[src/rtl/uart_key_decoder.sv]
// 8N1 UART receiver feeding a four-key paddle decoder. Each key output stays high
// for HOLD_CYCLES clocks after its last keypress, which smooths over terminal auto-repeat.
module uart_key_decoder #(
  parameter int CLK_FREQ    = 50_000_000,
  parameter int BAUD        = 115200,
  parameter int HOLD_CYCLES = 5_000_000
) (
  input  logic       clk,
  input  logic       rst,
  input  logic       uart_rx,
  output logic       p1_up,
  output logic       p1_down,
  output logic       p2_up,
  output logic       p2_down,
  output logic [7:0] rx_byte,
  output logic       rx_valid,
  output logic       frame_err
);

  localparam int CLKS_PER_BIT = CLK_FREQ / BAUD;
  localparam int HALF_BIT     = CLKS_PER_BIT / 2;
  localparam int TW           = $clog2(CLKS_PER_BIT + 1);
  localparam int NUM_KEYS     = 4;
  localparam int CW           = (HOLD_CYCLES < 1) ? 1 : $clog2(HOLD_CYCLES + 1);

  typedef enum logic [2:0] {IDLE, START, DATA, STOP, WAIT_HIGH} rx_state_e;

  rx_state_e     state, state_d;
  logic [1:0]    sync_q;
  logic          rx_s;
  logic [TW-1:0] timer, timer_d;
  logic [2:0]    bit_idx, bit_idx_d;
  logic [7:0]    shift, shift_d;
  logic          load_byte, err_pulse;

  always_ff @(posedge clk) begin
    if (rst) sync_q <= 2'b11;
    else     sync_q <= {sync_q[0], uart_rx};
  end
  assign rx_s = sync_q[1];

  always_ff @(posedge clk) begin
    if (rst) begin
      state     <= IDLE;
      timer     <= '0;
      bit_idx   <= '0;
      shift     <= '0;
      rx_byte   <= '0;
      rx_valid  <= 1'b0;
      frame_err <= 1'b0;
    end else begin
      state     <= state_d;
      timer     <= timer_d;
      bit_idx   <= bit_idx_d;
      shift     <= shift_d;
      rx_valid  <= load_byte;
      frame_err <= err_pulse;
      if (load_byte) rx_byte <= shift;
    end
  end

  always_comb begin
    state_d   = state;
    timer_d   = timer;
    bit_idx_d = bit_idx;
    shift_d   = shift;
    load_byte = 1'b0;
    err_pulse = 1'b0;
    case (state)
      IDLE: begin
        if (!rx_s) begin
          state_d = START;
          timer_d = '0;
        end
      end
      START: begin
        // Mid-start-bit recheck rejects short low glitches.
        if (timer == TW'(HALF_BIT - 1)) begin
          timer_d   = '0;
          bit_idx_d = '0;
          state_d   = rx_s ? IDLE : DATA;
        end else begin
          timer_d = timer + TW'(1);
        end
      end
      DATA: begin
        if (timer == TW'(CLKS_PER_BIT - 1)) begin
          timer_d   = '0;
          shift_d   = {rx_s, shift[7:1]};
          bit_idx_d = bit_idx + 3'd1;
          if (bit_idx == 3'd7) state_d = STOP;
        end else begin
          timer_d = timer + TW'(1);
        end
      end
      STOP: begin
        if (timer == TW'(CLKS_PER_BIT - 1)) begin
          timer_d   = '0;
          load_byte = rx_s;
          err_pulse = !rx_s;
          state_d   = rx_s ? IDLE : WAIT_HIGH;
        end else begin
          timer_d = timer + TW'(1);
        end
      end
      WAIT_HIGH: begin
        // A held-low break must not look like a stream of start bits.
        if (rx_s) state_d = IDLE;
      end
      default: state_d = IDLE;
    endcase
  end

  // Key lanes: 0 p1_up, 1 p1_down, 2 p2_up, 3 p2_down; lane i^1 is the opposing direction.
  logic [NUM_KEYS-1:0]         key_hit, key_clr, key_on;
  logic [NUM_KEYS-1:0][CW-1:0] hold_cnt;
  logic                        is_space;

  always_comb begin
    key_hit    = '0;
    key_hit[0] = rx_valid && ((rx_byte | 8'h20) == 8'h77);
    key_hit[1] = rx_valid && ((rx_byte | 8'h20) == 8'h73);
    key_hit[2] = rx_valid && ((rx_byte | 8'h20) == 8'h6F);
    key_hit[3] = rx_valid && ((rx_byte | 8'h20) == 8'h6C);
  end
  assign is_space = rx_valid && (rx_byte == 8'h20);

  for (genvar i = 0; i < NUM_KEYS; i++) begin : g_key
    localparam int OPP = i ^ 1;
    assign key_clr[i] = is_space | key_hit[OPP];
    assign key_on[i]  = (hold_cnt[i] != '0);
  end

  always_ff @(posedge clk) begin
    if (rst) begin
      hold_cnt <= '0;
    end else begin
      for (int i = 0; i < NUM_KEYS; i++) begin
        if (key_clr[i])              hold_cnt[i] <= '0;
        else if (key_hit[i])         hold_cnt[i] <= CW'(HOLD_CYCLES);
        else if (hold_cnt[i] != '0)  hold_cnt[i] <= hold_cnt[i] - CW'(1);
      end
    end
  end

  assign p1_up   = key_on[0];
  assign p1_down = key_on[1];
  assign p2_up   = key_on[2];
  assign p2_down = key_on[3];

endmodule

[config.mk]
export PLATFORM = ihp-sg13g2
export DESIGN_NAME = uart_key_decoder
export DESIGN_NICKNAME = d
export VERILOG_FILES = /design/src/rtl/uart_key_decoder.sv
export SDC_FILE = /design/constraint.sdc
export NUM_CORES = 1
export LEC_CHECK = 0
export ABC_AREA = 1
export BUFFER_PORTS_ARGS = -buffer_cell sg13g2_buf_2
export CORE_AREA = 18 18 153 156
export CTS_CLUSTER_SIZE = 5
export DETAILED_ROUTE_END_ITERATION = 6
export DIE_AREA = 0 0 171 174
export PLACE_DENSITY = 0.95
export SLEW_MARGIN = 20
export SYNTH_ARGS = -nofsm -noshare
export SYNTH_HDL_FRONTEND = slang
export SYNTH_SLANG_ARGS = --single-unit
[constraint.sdc]
create_clock -name clk -period 2.54 [get_ports clk]
set_input_delay 0.635 -clock clk [delete_from_list [all_inputs] [get_ports clk]]
set_output_delay 0.635 -clock clk [all_outputs]
set_load 0.03 [all_outputs]
# [Yosys cells after proc, flatten, opt, wreduce, memory -nomap -nowiden]
# Cells that the tools add are included.
[op_classes] add_sub_neg=6 n_eq_ne=18 n_bitwise=6 n_reduce_logical=31 muxes=26
[ops] cell="23-bit two-way mux" n=8
[ops] cell="23-bit nonzero test" n=4
[ops] cell="23-bit by 1-bit subtractor with 23-bit output (second input constant)" n=4
[ops] cell="7-bit by 6-bit equality test with 1-bit output (second input constant)" n=4
[ops] cell="3-bit two-way mux" n=9
[ops] cell="9-bit two-way mux" n=3
[ops] cell="9-bit one-hot mux with 3 select lines" n=1
[ops] cell="3-bit one-hot mux with 5 select lines" n=1
[ops] cell="3-bit OR reduction" n=5
[ops] cell="2-bit inequality test (second input constant)" n=6
[ops] cell="2-bit nonzero test" n=5
[ops] cell="2-bit OR reduction" n=5
[ops] cell="9-bit by 1-bit adder with 9-bit output (second input constant)" n=1
[ops] cell="9-bit by 8-bit equality test with 1-bit output (second input constant)" n=1
[ops] cell="9-bit equality test (second input constant)" n=1
[ops] cell="8-bit by 6-bit equality test with 1-bit output (second input constant)" n=1
[ops] cell="3-bit by 2-bit equality test with 1-bit output (second input constant)" n=2
[ops] cell="3-bit equality test (second input constant)" n=2
[ops] cell="3-bit one-hot mux with 2 select lines" n=1
[ops] cell="6-bit AND reduction" n=1
[ops] cell="1-bit logical AND" n=5
[ops] cell="1-bit bitwise OR" n=4
[ops] cell="2-bit AND reduction" n=2
[ops] cell="3-bit by 1-bit adder with 3-bit output (second input constant)" n=1
[ops] cell="8 further kinds" n=10
[word_totals] regBits=127 output_inout_bits=14 elab_cells=103 in_bits=3

# [Logic depth before layout (Yosys ltp)]
# Gate-level depths: netlist (run 1).
[logic_depth] depth_word=4 ltp_mapped=13 mapped_depth_nobuf=12

# [Least setup slack after synthesis (run 1)]
# Ideal clock, no wire load.
[synth_timing] path_type="flip-flop to output port" start="reg hold_cnt[46] (netlist bit)" end="out p2_up" required_ns=1.905 slack_ns=0.701 t_arrival_ns=1.204 n_path_buf=3 path_stages_with_launch=12 cell_sequence="dfrbpq_1 -> nor2_2 -> nand2_2 -> nor2_2 -> nand4_1 -> buf_4 -> nor3_2 -> nand2_2 -> nor2_1 -> buf_4 -> inv_4 -> buf_8"
[synth_via] elab_chain_len=1
[synth_rtl] element="from (decl)" line_no="116" rtl="logic [NUM_KEYS-1:0][CW-1:0] hold_cnt;"
[synth_rtl] element="from (signal, indexed assignment)" line_no="140" rtl="else if (key_hit[i]) hold_cnt[i] <= CW'(HOLD_CYCLES);"
[synth_rtl] element="23-bit nonzero test" line_no="131" rtl="assign key_on[i] = (hold_cnt[i] != '0);"
[synth_rtl] element="to (decl)" line_no="13" rtl="output logic p2_up,"
# Every way passes these cells.

# [Worst setup path after layout (run 1)]
[layout_timing] start="reg hold_cnt[23] (netlist bit)" end="out p1_down"
[layout_via] elab_chain_len=1
[layout_rtl] element="23-bit nonzero test" line_no="131"
[layout_rtl] element="to (decl)" line_no="12" rtl="output logic p1_down,"
# Every way passes these cells.

==> impl_metrics.toml, run 1 <==
[status]
outcome = "complete, but fails checks"
violations = "max-fanout violations"

[setup_path]
path_buf_inv = 2
cpMostUsedCell = "nand3_1"
worstSetupPathType = "flip-flop to output pin"
crit_chain = "nor2_2 > nand3_1 > nor3_2 > nand3_1 > nor3_2 > nand3_1 > buf_1 > buf_2"
cp-start-kind = "flip-flop"
cpLargestDelayFamily = "simple AND/OR/NAND/NOR gates"
slowest_delay_ns = 0.20
cp_max_fo = 8
slowest_stage = "dfrbpq_1"
end_kind = "output pin"
crit_required_ns = 1.90
worstPathArrival_ns = 1.76

[timing]
rsz0062_at_grt = "yes"
worstMarginPinSlew_ns = 0.4959
max-slew-margin-rel = 0.8022
hold_slack_ns = 0.2812
period_needed_ns = 2.399
finalSetupViolCount = 0
fmax_ghz = 0.4169
hold_viol = 0
skew_ns = 0.01253
timing.final.crit_share = 0.9444
slew_viol_final = 0
drv_fanout = 1

[cells_and_area]
final_cells = 958
drive_above_1_share = 0.09499
postLayoutCellArea_mm2 = 0.01361
num-nets-final = 962
num_antenna_cells = 0
syn2layout_area_growth_pct = 18.04
utilization = 0.7440

[hold_path]
hold_path_class = "flip-flop to flip-flop"

[floorplan]
row_count = 36
die_w_um = 171
start_util = 0.6304
ios = 17
die_area_mm2 = 0.02975
n_tap_cell = 0
core-area_mm2 = 0.01829
die_y_um = 174

[grt]
antenna_found_initial = 0
grt_max_degree = 17
grt_first_pass_wirelength_mm = 29.46
grt.overflow.total = 0
grt_pass1_vias = 5159
grt_usage = 0.08301

[synth]
synth_top_area_frac = 0.5397
ys_top_cells_by_count = "dfrbpq_1, nand2_1, nor2_1"
syn_inst = 736
synth.largest_area_cell = "dfrbpq_1"
synth-seq-area-share = 0.5397
synth_flop_cell = "dfrbpq_1"
synth.area.top_cells = "dfrbpq_1, nor3_1, nand2_1"
mappedNetlistArea_mm2 = 0.01153
yosysMostFrequentCell = "dfrbpq_1"
syn_avg_cell_area_um2 = 15.66
synth-seq-cells = 127
synth.distinct_cells = 29
yosys_warnings = 1

[clock_network]
cts_tree = "built"
cts_sinks = 127
clk_latency_ns = 0.43
cts_buffers = 49
clk_pin_slew_worst_paths_ns = 0.03
cts_max_path_buffers = 3
htreeDepth = 5
cts-root-buf = "buf_4"
holdBufCountCts = 0

[drt]
routed_wirelength_mm = 18.11
viasPerCell = 5.493
final_antenna_net_count = 0
firstDrtPassIters = 5
dr_total_vias = 5262
wl_per_cell_um = 18.90
first_iter_violations = 287
drc = 0

[power]
p_leak_nw = 368.7
cellPowerDensity_mw_per_mm2 = 521.3
power_mw = 7.094
vdd_ir_drop_max_uv = 7850

[placement]
dp_hpwl_mm = 12.55
globalplace.congestion = 0.4850
port_buffers = 16
dp.cells = 877
place_area_mm2 = 0.01250

[run]
maxCapViolations = 0
==> through the flow <==
stage / setup TNS (ns) / setup WS (ns)
3_5_place_dp: 0 / 0.4208
3_3_place_gp: 0 / 0.5138
6_report: 0 / 0.1412
4_1_cts: 0 / 0.02921
5_1_grt: -0.1190 / -0.06378
2_1_floorplan: 0 / 0.7007
==> area by class of cell <==
cell class / instances / area (um2)
clock buffers: 49 / 856.4
fillers: 789 / 4681
multi-input cells: 505 / 4610
repair buffers: 68 / 537.1
tie cells: 127 / 921.7
inverters: 81 / 455.4
clock inverters: 1 / 5.443
flip-flops and latches: 127 / 6222
==> worst register-to-register path, delay by kind of cell, from the launching register on <==
kind | cells | stage delay, ns
buffers and inverters | 14 | 0.99
AND/OR/NAND/NOR | 8 | 0.94
AO/OA/AOI/OAI | 1 | 0.09
flip-flops | 1 | 0.20
==> layout by cell type, fill, tap and decap left out <==
cell	synthesis	routed
xor2_1	18	18
nor2_1	83	82
inv_4	2	2
tiehi	1	127
nand4_1	7	7
nor3_2	5	5
o21ai_1	34	34
nor2b_2	1	1
nand3b_1	2	2
nor2b_1	13	13
nand2_2	6	6
nor2_2	7	8
inv_2	2	2
dfrbpq_1	127	127
nor4_1	6	6
buf_8	3	16
nor3_1	76	76
buf_1	12	50
nand2_1	94	94
nand3_1	28	28
or2_1	3	3
buf_4	3	35
nand2b_1	19	19
inv_1	77	78
buf_2	4	16
a21oi_1	66	66
a21o_1	5	5
and2_1	7	7
xnor2_1	25	25
==> per-layer routing <==
| layer | wire length, um | track usage | part of all wire |
|---|---|---|---|
| Metal5 | 0 | 0 | 0 |
| Metal2 | 10400 | 0.2222 | 0.57 |
| Metal4 | 766 | 0.0004473 | 0.042 |
| Metal3 | 6940 | 0.1198 | 0.38 |
==> sequential cells by signal (all words and copies together) (netlist names) <==
register	count
shift	8
sync_q	2
state	3
bit_idx	3
hold_cnt	92
rx_valid	1
frame_err	1
rx_byte	8
timer	9
==> repair_timing <==
action	in CTS	in global routing
pin swaps	1	6
setup buffers	2	29
resized for setup	0	1
setup endpoints to repair	2	4
==> cells by family (layout without fill, tap and decap cells) <==
| kind of cell | after synthesis | after routing | synth area share |
|---|---|---|---|
| xor+xnor | 43 | 43 | 0.05414 |
| simple gates | 357 | 357 | 0.2613 |
| buf+inv | 103 | 199 | 0.06012 |
| other cells | 1 | 127 | 0.0006295 |
| flops | 127 | 127 | 0.5397 |
| compound gates | 105 | 105 | 0.08420 |
==> power by group <==
part           switching [mW]  internal (mW)
logic                    1.15          0.846
registers               0.210           3.40
clock network           0.559          0.935
==> final timing paths <==
kind,startpoint,end,slack [ns],depth (start not counted)
max reg2reg,hold_cnt[69],hold_cnt[88],0.18,23
min reg2reg,sync_q[0],sync_q[1],0.28,1
max,hold_cnt[23],p1_down,0.14,8
min,sync_q[0],sync_q[1],0.28,1
Note: power is estimated with default switching activity, not from simulation.
==> run 2: changes to the inputs <==
--- a/config.mk
+++ b/config.mk
@@ -7,10 +7,10 @@
 export LEC_CHECK = 0
 export ABC_AREA = 1
 export BUFFER_PORTS_ARGS = -buffer_cell sg13g2_buf_2
-export CORE_AREA = 18 18 153 156
+export CORE_AREA = 22 22 157 160
 export CTS_CLUSTER_SIZE = 5
 export DETAILED_ROUTE_END_ITERATION = 6
-export DIE_AREA = 0 0 171 174
+export DIE_AREA = 0 0 179 182
 export PLACE_DENSITY = 0.95
 export SLEW_MARGIN = 20
 export SYNTH_ARGS = -nofsm -noshare
==> run 2 against run 1 <==
The run still ends with max-fanout violations unresolved. Critical path depth is 2 higher. Clock-buffer cell count unchanged. Sequential power barely moved. Worst hold slack got worse by 0.0034 ns. Sequential cell count stayed put. Clock skew fell by 0.0064 ns. Via count is 3.0% lower. Clock power barely moved.
==> impl_metrics.toml, run 2 (same netlist as run 1, synthesis figures left out) <==
[power]
cellPowerDensity_mw_per_mm2 = 519.9
internal-power_mw = 5.136
p_leak_nw = 379.6
power_frac_seq = 0.514
switchingPower_mw = 1.881
swShare = 0.2681
vdd_ir_drop_max_uv = 4856
p_clk_frac = 0.213
power.share.combinational = 0.274

[cells_and_area]
final_cells = 944
num-nets-final = 948
seq_area_mm2 = 0.006222
drive_above_1_share = 0.09534
nFillCells = 793
multi_input_area_mm2 = 0.004610
top_regs = "hold_cnt x92, timer x9"
num_antenna_cells = 0
final_cell_mix = "dfrbpq_1, tiehi, nand2_1"
syn2layout_area_growth_pct = 17.09
largest_reg_flops = 92
top_register = "hold_cnt"

[timing]
max-slew-margin-rel = 0.8111
drv_fanout = 1
finalSetupViolCount = 0
timing.final.crit_share = 0.9400
slew_viol_final = 0
skew_ns = 0.006105
period_needed_ns = 2.388
fmax_ghz = 0.4188
hold_slack_ns = 0.2778
hold_viol = 0
worstMarginPinSlew_ns = 0.4736

[setup_path]
end_kind = "output pin"
crit_required_ns = 1.90
cp_max_fo = 5
crit_chain = "nor2_2 > nand2_2 > nor2_2 > nand4_1 > buf_1 > nor3_2 > nand2_2 > nor2_2 > inv_4 > buf_2"
cp-start-kind = "flip-flop"
worstSetupPathType = "flip-flop to output pin"
cpMostUsedCell = "nor2_2"
slowest_delay_ns = 0.21
cpLargestDelayFamily = "simple AND/OR/NAND/NOR gates"
worstPathArrival_ns = 1.75
slowest_stage = "dfrbpq_1"
path_buf_inv = 3

[grt]
top_usage_layer = "Metal2"
grt_pass1_vias = 4930
grt_usage = 0.07368
grt_util_metal3 = 0.1032
antenna_found_initial = 0
grt_max_degree = 17
grt_first_pass_wirelength_mm = 28.50
gr-usage-metal2 = 0.2007
use_metal4 = 0.001517
grt.overflow.total = 0

[drt]
routed_wirelength_mm = 17.67
dr_total_vias = 5102
wl_per_cell_um = 18.72
drc = 0
final_antenna_net_count = 0
viasPerCell = 5.405
firstDrtPassIters = 4
first_iter_violations = 267

[run]
maxCapViolations = 0

[clock_network]
holdBufCountCts = 0
cts-root-buf = "buf_4"
clk_latency_ns = 0.42
cts_sinks = 127
cts_max_path_buffers = 3
htreeDepth = 5
clk_pin_slew_worst_paths_ns = 0.04
cts_tree = "built"
cts_buffers = 49

[status]
outcome = "complete, but fails checks"
violations = "max-fanout violations"

[hold_path]
hold_path_class = "flip-flop to flip-flop"

[floorplan]
core-area_mm2 = 0.01835
die_area_mm2 = 0.03258
die_w_um = 179
start_util = 0.6281
die_y_um = 182
n_tap_cell = 0
ios = 17
row_count = 36

[placement]
dp_hpwl_mm = 12.78
port_buffers = 16
globalplace.congestion = 0.4904
dp.cells = 877
==> run 2: cell types whose count changed in the layout (fill, tap and decap cells not counted) <==
cell	change
buf_1	-13
buf_4	-1
==> run 2: area by class of cell <==
cell class	instances	share of cell area
Multi-Input combinational cell	505	0.3415
Clock inverter	1	0.0004032
Clock buffer	49	0.06344
Sequential cell	127	0.4609
Timing Repair Buffer	54	0.03172
Tie cell	127	0.06828
Inverter	81	0.03374
==> run 2: worst paths after layout <==
| path | start | end | slack [ns] | cells past startpoint |
|---|---|---|---|---|
| setup / recovery | hold_cnt[46] | p2_up | 0.15 | 10 |
| hold / removal | sync_q[0] | sync_q[1] | 0.28 | 1 |
| setup reg to reg | rx_byte[6] | hold_cnt[62] | 0.63 | 9 |
| hold reg to reg | sync_q[0] | sync_q[1] | 0.28 | 1 |
==> run 2: layer usage <==
layer   routed length (um)  share of wire  up-vias
Metal1                   -              -     2795
Metal2               10200           0.58     2188
Metal3                6731           0.38      119
Metal4                 740          0.042        0
Metal5                   0              0        -
==> run 2: repair_timing <==
| item | 4_1_cts | 5_1_grt |
|---|---|---|
| pin swaps | 0 | 6 |
| setup buffers | 1 | 16 |
| endpoints found under the setup margin | 1 | 4 |
| gates resized for setup | 0 | 1 |
==> run 2: power by group through the flow <==
stage / Combinational (mW) / Clock [mW] / Sequential [mW]
after floorplan: 1.56 / 0 / 3.58
after global placement: 1.75 / 0 / 3.61
after detailed placement: 1.81 / 0 / 3.63
after CTS: 1.84 / 1.51 / 3.60
after global routing: 2.17 / 1.60 / 3.64
final: 1.92 / 1.49 / 3.61
==> run 2: stage by stage <==
stage	worst slack (ns)	instance area, um2	util	TNS, ns	total power, mW
6_report	0.1523	13500	0.7355	0	7.018
5_1_grt	-0.009874	13500	0.7355	-0.009874	7.413
4_1_cts	0.00001621	13370	0.7285	0	6.957
3_5_place_dp	0.4465	12500	0.6812	0	5.446
3_3_place_gp	0.5281	12500	0.6812	0	5.359
2_1_floorplan	0.7007	12440	-	0	5.135
==> run 2: worst register-to-register path, delay by kind of cell (launching register included) <==
family        cells  stage delay, ns
simple gates      5            0.90
buf+inv           4            0.69
flops             1            0.21
